Note: the PDK is modified. The flow below ran on IHP SG13G2 with a modified .lib file, in which the cells' delays, pin capacitances and power were randomly rescaled. The results are therefore not those of the original IHP SG13G2. The other PDK files (.lef, .gds, wire RC) are unchanged.

## config.mk

```make
export PLATFORM = ihp-sg13g2
export DESIGN_NAME = mdu_iter
export DESIGN_NICKNAME = d
export VERILOG_FILES = /design/src/rtl/mdu_iter.sv
export SDC_FILE = /design/constraint.sdc
export NUM_CORES = 2
export LEC_CHECK = 0
export BUFFER_PORTS_ARGS = -buffer_cell sg13g2_buf_1
export CORE_UTILIZATION = 31
export DETAILED_ROUTE_END_ITERATION = 12
export HOLD_SLACK_MARGIN = 0.15
export LIB_FILES = /design/modified/sg13g2_stdcell_typ_1p20V_25C.lib
export PLACE_DENSITY_LB_ADDON = 0.12
export REMOVE_ABC_BUFFERS = 1
export SKIP_LAST_GASP = 1
export SYNTH_ARGS = -nofsm -noshare
export SYNTH_HDL_FRONTEND = slang
export SYNTH_SLANG_ARGS = --single-unit
```

## constraint.sdc

```tcl
create_clock -name clk -period 12.05 [get_ports clk]
set_input_delay 2.41 -clock clk [delete_from_list [all_inputs] [get_ports clk]]
set_output_delay 2.41 -clock clk [all_outputs]
set_load 0.01 [all_outputs]
```

## src/rtl/mdu_iter.sv

```systemverilog
// rtl/mdu_iter.sv - iterative RV64M multiply/divide unit: shift-add multiply, restoring divide, 64 iterations
// Define MDU_MULH_EN to build MULH/MULHSU/MULHU with a 128-bit product register.
module mdu_iter #(
    parameter int XLEN = 64
) (
    input  logic            clk,
    input  logic            reset,
    input  logic            start,
    input  logic            kill,
    input  logic [2:0]      funct3,
    input  logic [XLEN-1:0] op_a,
    input  logic [XLEN-1:0] op_b,
    input  logic [4:0]      rd_in,
    output logic            busy,
    output logic            done,
    output logic [XLEN-1:0] result,
    output logic [4:0]      rd_out,
    output logic            illegal
);
`ifdef MDU_MULH_EN
    localparam int   PW      = 2 * XLEN;
    localparam logic MULH_EN = 1'b1;
`else
    localparam int   PW      = XLEN;
    localparam logic MULH_EN = 1'b0;
`endif
    localparam int            CW   = $clog2(XLEN);
    localparam logic [CW-1:0] LAST = CW'(XLEN - 1);
    localparam logic [XLEN-1:0] SMIN = {1'b1, {(XLEN-1){1'b0}}};

    typedef enum logic [1:0] {S_IDLE, S_RUN, S_DONE} state_t;

    state_t          state_q, state_d;
    logic [2:0]      f3_q;
    logic [4:0]      rd_q;
    logic            ill_q, sa_q, neg_q;
    logic [CW-1:0]   cnt_q;
    logic [PW-1:0]   a_q, acc_q;
    logic [XLEN-1:0] b_q, res_q;

    logic            mulh_in, dsgn_in, sa_in, sb_in, dzero_in, dovf_in, ill_in, fast_in, accept;
    logic [XLEN-1:0] a_abs, b_abs, fast_res;

    always_comb begin
        mulh_in  = !funct3[2] && (funct3[1:0] != 2'b00);
        dsgn_in  = funct3[2] && !funct3[0];
        sa_in    = op_a[XLEN-1] && (dsgn_in || funct3 == 3'b001 || funct3 == 3'b010);
        sb_in    = op_b[XLEN-1] && (dsgn_in || funct3 == 3'b001);
        a_abs    = sa_in ? -op_a : op_a;
        b_abs    = sb_in ? -op_b : op_b;
        dzero_in = funct3[2] && (op_b == '0);
        dovf_in  = dsgn_in && (op_a == SMIN) && (op_b == '1);
        ill_in   = mulh_in && !MULH_EN;
        fast_in  = dzero_in || dovf_in || ill_in;
        if (ill_in)
            fast_res = '0;
        else if (dzero_in)
            fast_res = funct3[1] ? op_a : '1;
        else
            fast_res = funct3[1] ? '0 : op_a;
        accept = (state_q == S_IDLE) && start && !kill;
    end

    // Divide keeps the dividend/quotient in a_q[XLEN-1:0] and the remainder in acc_q[XLEN-1:0].
    logic [PW-1:0]   acc_mul, prod;
    logic [XLEN:0]   rs;
    logic            ge;
    logic [XLEN-1:0] rem_nx, quo_nx, quo_f, rem_f, fin_res;

    always_comb begin
        acc_mul = acc_q + (b_q[0] ? a_q : '0);
        rs      = {acc_q[XLEN-1:0], a_q[XLEN-1]};
        ge      = rs >= {1'b0, b_q};
        rem_nx  = ge ? (rs[XLEN-1:0] - b_q) : rs[XLEN-1:0];
        quo_nx  = {a_q[XLEN-2:0], ge};
        prod    = neg_q ? -acc_mul : acc_mul;
        quo_f   = neg_q ? -quo_nx : quo_nx;
        rem_f   = sa_q ? -rem_nx : rem_nx;
        if (f3_q[2])
            fin_res = f3_q[1] ? rem_f : quo_f;
        else if (f3_q[1:0] != 2'b00)
            fin_res = prod[PW-1 -: XLEN];
        else
            fin_res = prod[XLEN-1:0];
    end

    always_ff @(posedge clk or posedge reset) begin
        if (reset)
            state_q <= S_IDLE;
        else
            state_q <= state_d;
    end

    always_comb begin
        state_d = state_q;
        case (state_q)
            S_IDLE: if (accept) state_d = fast_in ? S_DONE : S_RUN;
            S_RUN: begin
                if (kill)
                    state_d = S_IDLE;
                else if (cnt_q == LAST)
                    state_d = S_DONE;
            end
            S_DONE:  state_d = S_IDLE;
            default: state_d = S_IDLE;
        endcase
    end

    always_comb begin
        busy = (state_q != S_IDLE);
        done = (state_q == S_DONE);
    end

    always_ff @(posedge clk or posedge reset) begin
        if (reset) begin
            f3_q  <= '0;
            rd_q  <= '0;
            ill_q <= 1'b0;
            sa_q  <= 1'b0;
            neg_q <= 1'b0;
            cnt_q <= '0;
            a_q   <= '0;
            b_q   <= '0;
            acc_q <= '0;
            res_q <= '0;
        end else if (accept) begin
            f3_q  <= funct3;
            rd_q  <= rd_in;
            ill_q <= ill_in;
            sa_q  <= sa_in;
            neg_q <= sa_in ^ sb_in;
            cnt_q <= '0;
            a_q   <= PW'(a_abs);
            b_q   <= b_abs;
            acc_q <= '0;
            if (fast_in)
                res_q <= fast_res;
        end else if (state_q == S_RUN) begin
            cnt_q <= cnt_q + CW'(1);
            if (f3_q[2]) begin
                a_q   <= PW'(quo_nx);
                acc_q <= PW'(rem_nx);
            end else begin
                a_q   <= a_q << 1;
                acc_q <= acc_mul;
                b_q   <= b_q >> 1;
            end
            if (cnt_q == LAST && !kill)
                res_q <= fin_res;
        end
    end

    assign result  = res_q;
    assign rd_out  = rd_q;
    assign illegal = ill_q;

endmodule

```

## ihp-sg13g2_excerpts/config.mk

```make
# Excerpt of ihp-sg13g2/config.mk
# A value set with ?= is a default, which the design's own settings replace.
export DONT_USE_CELLS += \
sg13g2_lgcp_1 \
sg13g2_sighold \
sg13g2_slgcp_1 \
sg13g2_dfrbp_2
export CORE_MARGIN ?= 17.5
export PLACE_DENSITY ?= 0.65
export MIN_ROUTING_LAYER    ?= Metal2
export MAX_ROUTING_LAYER    ?= Metal5
```

## ihp-sg13g2_excerpts/tech.lef

```lef
# Excerpt of ihp-sg13g2/lef/sg13g2_tech.lef
LAYER Metal1
  TYPE ROUTING ;
  DIRECTION HORIZONTAL ;
  PITCH 0.42 ;
  WIDTH 0.16 ;
END Metal1
LAYER Metal2
  TYPE ROUTING ;
  DIRECTION VERTICAL ;
  PITCH 0.48 ;
  WIDTH 0.20 ;
END Metal2
LAYER Metal3
  TYPE ROUTING ;
  DIRECTION HORIZONTAL ;
  PITCH 0.42 ;
  WIDTH 0.20 ;
END Metal3
LAYER Metal4
  TYPE ROUTING ;
  DIRECTION VERTICAL ;
  PITCH 0.48 ;
  WIDTH 0.20 ;
END Metal4
LAYER Metal5
  TYPE ROUTING ;
  DIRECTION HORIZONTAL ;
  PITCH 0.42 ;
  WIDTH 0.20 ;
END Metal5
# Excerpt of ihp-sg13g2/lef/sg13g2_stdcell.lef
SITE CoreSite
  CLASS CORE ;
  SIZE 0.48 BY 3.78 ;
END CoreSite
```

## ihp-sg13g2_excerpts/setRC.tcl

```tcl
# Excerpt of ihp-sg13g2/setRC.tcl
# kohm/um and pF/um, for estimates until the routed wires are extracted.
set_layer_rc -layer Metal2 -resistance 2.53519E-03 -capacitance 1.69121E-04
set_layer_rc -layer Metal3 -resistance 1.54329E-03 -capacitance 1.82832E-04
set_layer_rc -layer Metal4 -resistance 6.31424E-04 -capacitance 1.66454E-04
set_layer_rc -layer Metal5 -resistance 6.84051E-04 -capacitance 8.57431E-05
set_wire_rc -signal -resistance 2.07259E-03 -capacitance 1.73072E-04
set_wire_rc -clock -resistance 2.48603E-03 -capacitance 1.44812E-04
```

## ihp-sg13g2_excerpts/modified/cells.lib

```liberty
/* modified .lib: these are not the original PDK's values */
/* An excerpt, not the whole library; the values are the modified ones that the flow read. It holds,
   for a selection of cell families, the type with the most instances after synthesis. Some cells of
   the worst setup path after synthesis are included. Delay tables are given for some arcs of that
   path, cut to the rows and columns near its slews and loads. The other tables are samples, cut to
   their first index points. Everything else is left out. */
/* /design/modified/sg13g2_stdcell_typ_1p20V_25C.lib (modified) */
library (sg13g2_stdcell_typ_1p20V_25C) {
  delay_model : table_lookup;
  capacitive_load_unit (1,pf);
  leakage_power_unit : "1pW";
  time_unit : "1ns";
  voltage_unit : "1V";
  input_threshold_pct_fall : 50;
  input_threshold_pct_rise : 50;
  nom_voltage : 1.2;
  output_threshold_pct_fall : 50;
  output_threshold_pct_rise : 50;
  slew_lower_threshold_pct_fall : 20;
  slew_lower_threshold_pct_rise : 20;
  slew_upper_threshold_pct_fall : 80;
  slew_upper_threshold_pct_rise : 80;
  power_lut_template (POWER_7x7ds1) {
    variable_1 : input_transition_time;
    variable_2 : total_output_net_capacitance;
  }
  lu_table_template (TIMING_DELAY_7x7ds1) {
    variable_1 : input_net_transition;
    variable_2 : total_output_net_capacitance;
  }
  power_lut_template (passive_POWER_7x1ds1) {
    variable_1 : input_transition_time;
  }
  cell (sg13g2_a21oi_1) {
    area : 9.072;
    cell_leakage_power : 140.807;
    pin (Y) {
      direction : "output";
      function : "!((A1*A2)+B1)";
    }
    pin (A1) {
      direction : "input";
      capacitance : 0.00259197;
    }
    pin (A2) {
      direction : "input";
      capacitance : 0.00262256;
    }
    pin (B1) {
      direction : "input";
      capacitance : 0.00247533;
    }
  }
  cell (sg13g2_a21oi_2) {
    area : 14.5152;
    pin (Y) {
      direction : "output";
      function : "!((A1*A2)+B1)";
      timing () {
        related_pin : "A2";
        timing_sense : negative_unate;
        timing_type : combinational;
        cell_fall (TIMING_DELAY_7x7ds1) {
          index_1 ("0.0186, 0.0966");
          index_2 ("0.001, 0.0468, 0.078");
          values ( \
            "0.0223988, 0.0758588, 0.111136", \
            "0.0377853, 0.0964216, 0.131979" \
          );
        }
      }
    }
    pin (A1) {
      direction : "input";
      capacitance : 0.00499921;
    }
    pin (A2) {
      direction : "input";
      capacitance : 0.00522904;
    }
    pin (B1) {
      direction : "input";
      capacitance : 0.00485049;
    }
  }
  cell (sg13g2_and2_1) {
    area : 9.072;
    cell_leakage_power : 152.747;
    pin (X) {
      direction : "output";
      function : "(A*B)";
      timing () {
        related_pin : "A";
        timing_sense : positive_unate;
        timing_type : combinational;
        cell_rise (TIMING_DELAY_7x7ds1) {
          index_1 ("0.0186, 0.0966, 0.174");
          index_2 ("0.001, 0.0234, 0.039");
          values ( \
            "0.0384525, 0.0783476, 0.103695", \
            "0.0571226, 0.0975821, 0.122886", \
            "0.0693744, 0.110313, 0.135748" \
          );
        }
      }
    }
    pin (A) {
      direction : "input";
      capacitance : 0.00183064;
    }
    pin (B) {
      direction : "input";
      capacitance : 0.00182601;
    }
  }
  cell (sg13g2_buf_1) {
    area : 7.2576;
    cell_leakage_power : 92.6663;
    pin (X) {
      direction : "output";
      function : "A";
    }
    pin (A) {
      direction : "input";
      capacitance : 0.00167491;
    }
  }
  cell (sg13g2_buf_8) {
    area : 23.5872;
    pin (X) {
      direction : "output";
      function : "A";
      timing () {
        related_pin : "A";
        timing_sense : positive_unate;
        timing_type : combinational;
        cell_fall (TIMING_DELAY_7x7ds1) {
          index_1 ("0.0186, 0.0966");
          index_2 ("0.001, 0.1872");
          values ( \
            "0.0491718, 0.100296", \
            "0.0781544, 0.130222" \
          );
        }
      }
    }
    pin (A) {
      direction : "input";
      capacitance : 0.00633868;
    }
  }
  cell (sg13g2_dfrbpq_1) {
    area : 48.9888;
    cell_leakage_power : 837.246;
    pin (Q) {
      direction : "output";
      function : "IQ";
      timing () {
        related_pin : "CLK";
        timing_sense : non_unate;
        timing_type : rising_edge;
        cell_rise (TIMING_DELAY_7x7ds1) {
          index_1 ("0.0186, 0.0966");
          index_2 ("0.001, 0.0234, 0.039");
          values ( \
            "0.109418, 0.155089, 0.18541", \
            "0.135718, 0.181791, 0.212194" \
          );
        }
      }
    }
    pin (CLK) {
      direction : "input";
      capacitance : 0.00229883;
      internal_power () {
        rise_power (passive_POWER_7x1ds1) {
          index_1 ("0.0186, 0.0966");
          values ( \
            "0.0130352, 0.0125794" \
          );
        }
      }
    }
    pin (D) {
      direction : "input";
      capacitance : 0.00117828;
    }
    pin (RESET_B) {
      direction : "input";
      capacitance : 0.00422193;
    }
    ff (IQ,IQN) {
      clear : "RESET_B'";
      clocked_on : "CLK";
      next_state : "D";
    }
  }
  cell (sg13g2_inv_1) {
    area : 5.4432;
    cell_leakage_power : 62.3732;
    pin (Y) {
      direction : "output";
      function : "!(A)";
      timing () {
        related_pin : "A";
        timing_sense : negative_unate;
        timing_type : combinational;
        cell_rise (TIMING_DELAY_7x7ds1) {
          index_1 ("0.0186, 0.0966, 0.174");
          index_2 ("0.001, 0.0234, 0.039");
          values ( \
            "0.0178913, 0.0738603, 0.111479", \
            "0.0346551, 0.11082, 0.149938", \
            "0.0430296, 0.140096, 0.183776" \
          );
        }
      }
    }
    pin (A) {
      direction : "input";
      capacitance : 0.0025807;
    }
  }
  cell (sg13g2_mux2_1) {
    area : 18.144;
    cell_leakage_power : 211.852;
    pin (X) {
      direction : "output";
      function : "(!S*A0)+(S*A1)";
      timing () {
        related_pin : "A0";
        timing_sense : positive_unate;
        timing_type : combinational;
        cell_rise (TIMING_DELAY_7x7ds1) {
          index_1 ("0.0186, 0.0966, 0.174");
          index_2 ("0.001, 0.0234");
          values ( \
            "0.0544337, 0.103091", \
            "0.0789026, 0.127789", \
            "0.0955535, 0.145055" \
          );
        }
      }
    }
    pin (A0) {
      direction : "input";
      capacitance : 0.00205761;
    }
    pin (A1) {
      direction : "input";
      capacitance : 0.00213461;
    }
    pin (S) {
      direction : "input";
      capacitance : 0.00373723;
    }
  }
  cell (sg13g2_nand2_1) {
    area : 7.2576;
    cell_leakage_power : 108.869;
    pin (Y) {
      direction : "output";
      function : "!(A*B)";
    }
    pin (A) {
      direction : "input";
      capacitance : 0.00279935;
    }
    pin (B) {
      direction : "input";
      capacitance : 0.00288878;
    }
  }
  cell (sg13g2_nand2_2) {
    area : 10.8864;
    pin (Y) {
      direction : "output";
      function : "!(A*B)";
      timing () {
        related_pin : "B";
        timing_sense : negative_unate;
        timing_type : combinational;
        cell_rise (TIMING_DELAY_7x7ds1) {
          index_1 ("0.0186, 0.0966");
          index_2 ("0.001, 0.0468, 0.078");
          values ( \
            "0.0211669, 0.0776792, 0.115054", \
            "0.0419445, 0.114813, 0.153329" \
          );
        }
      }
    }
    pin (A) {
      direction : "input";
      capacitance : 0.00542387;
    }
    pin (B) {
      direction : "input";
      capacitance : 0.00554174;
    }
  }
  cell (sg13g2_nor2_1) {
    area : 7.2576;
    cell_leakage_power : 72.1434;
    pin (Y) {
      direction : "output";
      function : "!(A+B)";
    }
    pin (A) {
      direction : "input";
      capacitance : 0.00212848;
    }
    pin (B) {
      direction : "input";
      capacitance : 0.00204334;
    }
  }
  cell (sg13g2_nor3_2) {
    area : 16.3296;
    pin (Y) {
      direction : "output";
      function : "!(A+B+C)";
      timing () {
        related_pin : "C";
        timing_sense : negative_unate;
        timing_type : combinational;
        cell_rise (TIMING_DELAY_7x7ds1) {
          index_1 ("0.0186, 0.0966");
          index_2 ("0.001, 0.0468, 0.078");
          values ( \
            "0.0407422, 0.223103, 0.343868", \
            "0.0611841, 0.248898, 0.370294" \
          );
        }
      }
    }
    pin (A) {
      direction : "input";
      capacitance : 0.00403178;
    }
    pin (B) {
      direction : "input";
      capacitance : 0.00402626;
    }
    pin (C) {
      direction : "input";
      capacitance : 0.00390029;
    }
  }
  cell (sg13g2_o21ai_1) {
    area : 9.072;
    cell_leakage_power : 207.69;
    pin (Y) {
      direction : "output";
      function : "!((A1+A2)*B1)";
      timing () {
        related_pin : "A1";
        timing_sense : negative_unate;
        timing_type : combinational;
        cell_rise (TIMING_DELAY_7x7ds1) {
          index_1 ("0.0186, 0.0966");
          index_2 ("0.001, 0.0234");
          values ( \
            "0.0387681, 0.129704", \
            "0.055302, 0.148499" \
          );
        }
      }
      internal_power () {
        related_pin : "B1";
        rise_power (POWER_7x7ds1) {
          index_1 ("0.0186, 0.0966");
          index_2 ("0.001, 0.0234, 0.039");
          values ( \
            "0.00229577, 0.00299195, 0.00298162", \
            "0.00208786, 0.002672, 0.00272482" \
          );
        }
      }
    }
    pin (A1) {
      direction : "input";
      capacitance : 0.00286582;
    }
    pin (A2) {
      direction : "input";
      capacitance : 0.00283951;
    }
    pin (B1) {
      direction : "input";
      capacitance : 0.00272819;
    }
  }
  cell (sg13g2_or2_1) {
    area : 9.072;
    cell_leakage_power : 165.449;
    pin (X) {
      direction : "output";
      function : "(A+B)";
    }
    pin (A) {
      direction : "input";
      capacitance : 0.00192563;
    }
    pin (B) {
      direction : "input";
      capacitance : 0.00179175;
    }
  }
  cell (sg13g2_or4_1) {
    area : 14.5152;
    pin (X) {
      direction : "output";
      function : "(A+B+C+D)";
      timing () {
        related_pin : "C";
        timing_sense : positive_unate;
        timing_type : combinational;
        cell_fall (TIMING_DELAY_7x7ds1) {
          index_1 ("0.0186, 0.0966, 0.174");
          index_2 ("0.001, 0.0234, 0.039");
          values ( \
            "0.141302, 0.214945, 0.250471", \
            "0.163085, 0.237272, 0.272653", \
            "0.181246, 0.256159, 0.291583" \
          );
        }
      }
    }
    pin (A) {
      direction : "input";
      capacitance : 0.00201852;
    }
    pin (B) {
      direction : "input";
      capacitance : 0.00194778;
    }
    pin (C) {
      direction : "input";
      capacitance : 0.00192222;
    }
    pin (D) {
      direction : "input";
      capacitance : 0.00185819;
    }
  }
  cell (sg13g2_xnor2_1) {
    area : 14.5152;
    cell_leakage_power : 274.621;
    pin (Y) {
      direction : "output";
      function : "!(A^B)";
      timing () {
        related_pin : "A";
        timing_sense : non_unate;
        timing_type : combinational;
        cell_rise (TIMING_DELAY_7x7ds1) {
          index_1 ("0.0186, 0.0966");
          index_2 ("0.001, 0.0234");
          values ( \
            "0.0293739, 0.100664", \
            "0.0442464, 0.118035" \
          );
        }
      }
      internal_power () {
        related_pin : "B";
        rise_power (POWER_7x7ds1) {
          index_1 ("0.0186, 0.0966");
          index_2 ("0.001, 0.0234");
          values ( \
            "0.00851149, 0.00847611", \
            "0.00815069, 0.00831938" \
          );
        }
      }
    }
    pin (A) {
      direction : "input";
      capacitance : 0.0047223;
    }
    pin (B) {
      direction : "input";
      capacitance : 0.00427418;
    }
  }
}
```

Results with the modified .lib:
---- Use of the excerpt's cells after synthesis ----
instances and area
  library cell                   number  total area (um^2)
  nand2_1                        733     5319.8
  buf_1                          670     4862.6
  o21ai_1                        666     6042.0
  nor2_1                         593     4303.8
  a21oi_1                        487     4418.1
  xnor2_1                        399     5791.6
  dfrbpq_1                       274     13422.9
  inv_1                          186     1012.4
  or2_1                          91      825.6
  mux2_1                         83      1506.0
  and2_1                         81      734.8
  buf_8                          32      754.8
  or4_1                          26      377.4
  nor3_2                         5       81.6
  nand2_2                        3       32.7
  a21oi_2                        1       14.5
  types not in the excerpt (22)  1535    17471.3
  all cells                      5865    66971.8

---- Slew, load and delay along the worst setup path after synthesis ----
Ideal clock, no wire load.
launch
  path type ............................... input to register
  arrival at the input port ............... 2.4100 ns
arc by arc
  library cell   pins      transitions   input slew (ns)  fanout  load capacitance (pF)  cell delay (ns)  arrival at the output (ns)
  buf_8          A to X    fall to fall  0.0000           6       0.0193                 0.0473           2.4573
  nor4_2         A to Y    fall to rise  0.0173           3       0.0070                 0.1292           2.5865
  nand4_1        C to Y    rise to fall  0.1064           3       0.0083                 0.1433           2.7298
  nor4_2         D to Y    fall to rise  0.1128           3       0.0078                 0.1160           2.8457
  nand3_1        C to Y    rise to fall  0.1194           3       0.0086                 0.1172           2.9629
  nor3_2         C to Y    fall to rise  0.0856           3       0.0070                 0.0827           3.0456
  nand4_1        B to Y    rise to fall  0.0788           1       0.0026                 0.0898           3.1354
  buf_4          A to X    fall to fall  0.0634           4       0.0092                 0.0700           3.2054
  or4_1          D to X    fall to fall  0.0186           1       0.0026                 0.1250           3.3304
  buf_4          A to X    fall to fall  0.0348           5       0.0115                 0.0604           3.3908
  or4_1          C to X    fall to fall  0.0192           1       0.0026                 0.1468           3.5376
  buf_4          A to X    fall to fall  0.0348           3       0.0072                 0.0582           3.5957
  (+4 left out)  -         -             -                -       -                      -                -
  nand4_1        B to Y    rise to fall  0.0153           2       0.0045                 0.0844           3.9319
  or2_1          B to X    fall to fall  0.0772           1       0.0026                 0.0976           4.0294
  buf_4          A to X    fall to fall  0.0238           3       0.0069                 0.0538           4.0833
  nand2b_1       A_N to Y  fall to fall  0.0163           1       0.0026                 0.0590           4.1423
  buf_4          A to X    fall to fall  0.0335           6       0.0169                 0.0629           4.2053
  nand2b_2       A_N to Y  fall to fall  0.0222           4       0.0116                 0.0947           4.3000
  nor3_2         B to Y    fall to rise  0.0479           1       0.0064                 0.0866           4.3866
  buf_8          A to X    rise to rise  0.0697           8       0.0231                 0.0697           4.4563
  nand2_2        A to Y    rise to fall  0.0213           1       0.0053                 0.0327           4.4890
  nand2_2        B to Y    fall to rise  0.0300           1       0.0053                 0.0298           4.5188
  a21oi_2        A2 to Y   rise to fall  0.0226           1       0.0024                 0.0248           4.5436
  a221oi_1       C1 to Y   fall to rise  0.0193           1       0.0012                 0.0343           4.5779
end of the path
  data arrival time ....................... 4.5779 ns
  required time ........................... 11.9629 ns
  slack ................................... 7.3850 ns

Results with the modified .lib:
==> impl.org <==
** Floorplanning
- Total Die Area :: ~0.25 mm²
- The initial utilization of the core area, before any placement, comes to approximately 31%.
- The flow inserted 0 tap cells.
- Width of the chip :: around 500 µm
- Total core area :: between 0.2 and 0.25 mm²
- Row generation in the floorplan step produced 122 rows.
- For this design the top-level I/O count stands at roughly 210.
- From bottom edge to top edge, the die measures ~500 µm.

** Placed design
- Prior to clock tree synthesis, the placed netlist has a worst setup slack of ~5.2 ns.
- At the end of routability-driven placement, the weighted congestion stood at a little over 0.5.
- Input/output buffers :: about 210
- Detailed Place HPWL :: around 180 mm
- The number of placed instances, taps included, is about 5,700.
- In this run the cell area measured after placement is ~0.065 mm².

** Global route
- The initial antenna violation count came to 7.
- GRT Residual Overflow :: 0
- Top Usage Layer GRT :: Metal2
- Entering global routing, the biggest net connects 9 pins.
- Global-route usage over all layers :: a little over a tenth
- Global routing consumed, on the Metal3 layer, around 20% of the routing resources.
- Via count of the first global-routing pass :: ~39,000
- GR Metal2 Demand/Resource :: 23.8%
- Global-route track usage on Metal4 :: less than 1%
- The first global-routing pass estimated 309 mm of wire.

** Clock tree
- Number of buffers added to fix hold violations after cts :: 0
- TritonCTS created 44 clock buffers.
- The root buffer cell chosen for the clock tree is sg13g2_buf_16.
- CTS H-tree lvls :: 3
- The longest clock path from root to sink contains 3 buffers.
- Clock latency on the worst-skew pair, taken at its later pin, is approximately 0.22 ns.
- Reg clk slew, reported paths :: 0.02 ns
- Clock tree from TritonCTS :: built
- The clock drives 274 sinks.
- Post-CTS setup buffers :: 0
- Post-CTS repair changed the size of 0 cells.

** Route
- DRT Pass-1 Iters :: 5
- Total number of vias :: around 39,000
- The first routing iteration left roughly 2,400 violations.
- Summed over all layers, the routed wires come to approximately 220 mm.
- Average detailed-routed wire length per instance :: 37.6 µm
- Residual antenna-violating net count after detailed routing :: 0
- Via-per-instance ratio :: about 6.7
- DR DRC count :: 0

** Synthesis
- Each instance of the synthesized netlist takes up on average roughly 11 µm².
- The mapped netlist covers ~0.067 mm².
- Commonest cells post-synth :: 733 x sg13g2_nand2_1, 670 x sg13g2_buf_1, 666 x sg13g2_o21ai_1
- Top cell type's share of synthesized area :: about a fifth
- After synthesis, the netlist uses 38 different library cells.
- In this run, synthesis produced a sequential element count of around 270.
- The biggest area contributor in the post-synthesis netlist is sg13g2_dfrbpq_1.
- Among all flip-flop cells after synthesis, the most frequent one is sg13g2_dfrbpq_1.
- Leading cell type by number of instances after synthesis :: sg13g2_nand2_1
- Yosys warnings :: 1
- Cell count after synthesis :: around 5,900
- In the post-synthesis netlist, the biggest area contributors are sg13g2_dfrbpq_1 20%, sg13g2_o21ai_1 9.0%, sg13g2_xnor2_1 8.6%.
- After synthesis, flip-flops and latches occupy 20.0% of the total area.

** Timing
- Setup repair after global routing missed its margin :: no
- Number of endpoints failing setup at the final stage :: 0
- Setup slack closes at roughly 5.6 ns.
- Total Neg Setup Slack :: 0 ns
- For the pin with the worst max-slew slack, the measured transition is approximately 0.93 ns.
- Number of failing hold endpoints at the final stage :: 0
- The number of max-fanout violations in the final report is 0.
- After layout, the minimum clock period comes to between 6 and 7 ns.
- The worst pin sits at a relative slew slack of roughly 63%.
- The worst path uses 53.4% of the clock period.
- Setup clock skew after layout :: 0.00866 ns
- Based on the critical path, the design can be clocked at up to approximately 160 MHz.
- Max-slew violations :: 0

** Power
- VDD sags by at most slightly below 0.006 V.
- Tot Pwr :: 9.17 mW
- Power spread over the standard cell area amounts to approximately 140 mW/mm².
- Leak pwr :: around 7300 nW

** Cells and area
- Number of antenna cells inserted :: 0
- The final layout contains around 6,000 nets.
- Synthesis-to-layout area growth :: -0.0217%
- Ratio of cells with drive above 1 in the final layout :: 1.43%
- With fillers left out, the area of the finished cells amounts to between 0.06 and 0.07 mm².
- Post-route non-filler standard cell count :: about 5,800

** Worst setup path
- Critical-path maximum fanout :: 8
- Type of the worst setup path :: input port to flop
- Crit path capture type :: flop
- CP most frequent cell :: sg13g2_buf_1
- The worst setup path is launched from an input port.
- At the worst endpoint, the required time is approximately 12 ns.
- STA puts the critical path data arrival time at between 6 and 7 ns.
- The slowest stage of the critical path belongs to the cell sg13g2_nand2b_1.
- Slowest stage delay, CP :: 0.36 ns
- Traced cell by cell, the critical path runs through buf_1 -> nor4_2 -> nand4_1 -> nor4_2 -> nand3_1 -> nor3_2 -> nand4_1 -> or4_1 -> or4_1 -> or3_1 -> nor2b_2 -> nand4_1 -> or2_1 -> nand2b_1 -> o21ai_1 -> and2_1 -> buf_1 -> buf_1 -> buf_1 -> buf_1 -> buf_1 -> mux2_1.

** Hold path
- In this run the worst hold path is classified as flop to flop.

** Flow run
- Across the run, the number of max-cap violations was 0.

** Run status
- Result of the run :: finished clean
-- sequential cells by signal, summed over array words and instances, names as in the netlist --
signal and count:
a_q 64, acc_q 64, b_q 64, cnt_q 6, f3_q 2, illegal 1, neg_q 1, rd_out 5
result 64, sa_q 1, state_q 2
-- worst paths after layout --
path / startpoint / end / slack [ns] / cells past startpoint
min reg2reg: result[39] / result[39] / 0.19 / 2
min: result[39] / result[39] / 0.19 / 2
min in group asynchronous: reset / result[60] / 2.42 / 2
max: op_a[0] / result[25] / 5.61 / 22
max in group asynchronous: reset / a_q[27] / 8.40 / 9
max reg2reg: b_q[27] / result[61] / 6.94 / 19
-- final cells by class --
cell class	instances	area, µm²
fillers	15000	147000
multi-input cells	4480	44500
flip-flops and latches	274	13400
repair buffers	787	5720
clock buffers	50	2250
inverters	191	1060
clock inverters	3	16.3
-- critical path, delay by kind of cell --
family                 cells  cell delay [ns]
multiplexers               1             0.12
AND/OR/NAND/NOR           14             2.95
AO/OA/AOI/OAI              1             0.12
buffers and inverters      6             0.95
-- cells in the final DEF, fill, tap and decap left out, drive strengths merged, types with 132 or more instances in the layout --
cell,count
xnor2,399
a21oi,488
inv,194
dfrbpq,274
a22oi,132
nor2,594
nand3,142
nand2,736
buf,837
o21ai,666
xor2,194
-- per-stage QoR --
stage | utilization (%) | hold slack [ns]
2_1_floorplan | - | 0.174
3_3_place_gp | 30.2 | 0.185
3_5_place_dp | 30.2 | 0.186
4_1_cts | 31.3 | 0.190
5_1_grt | 31.3 | 0.199
6_report | 31.3 | 0.187
-- routing by layer --
| layer | up-vias | routed length, µm |
|---|---|---|
| Metal4 | 26 | 7030 |
| Metal3 | 829 | 109000 |
| Metal5 | - | 265 |
| Metal2 | 18300 | 101000 |
| Metal1 | 19400 | - |
-- where the power goes --
part           switching, mW  internal (mW)  total, mW
clock network          0.311          0.677      0.994
registers              0.316           2.05       2.37
logic                   3.29           2.53       5.82
-- logic make-up after synthesis --
group | Yosys count | share of synthesized area, %
simple gates | 2334 | 29.7
flops | 274 | 20.0
xor+xnor | 593 | 12.9
buf+inv | 1111 | 13.5
mux | 83 | 2.25
compound gates | 1470 | 21.6
(Power assumes the default switching activity.)
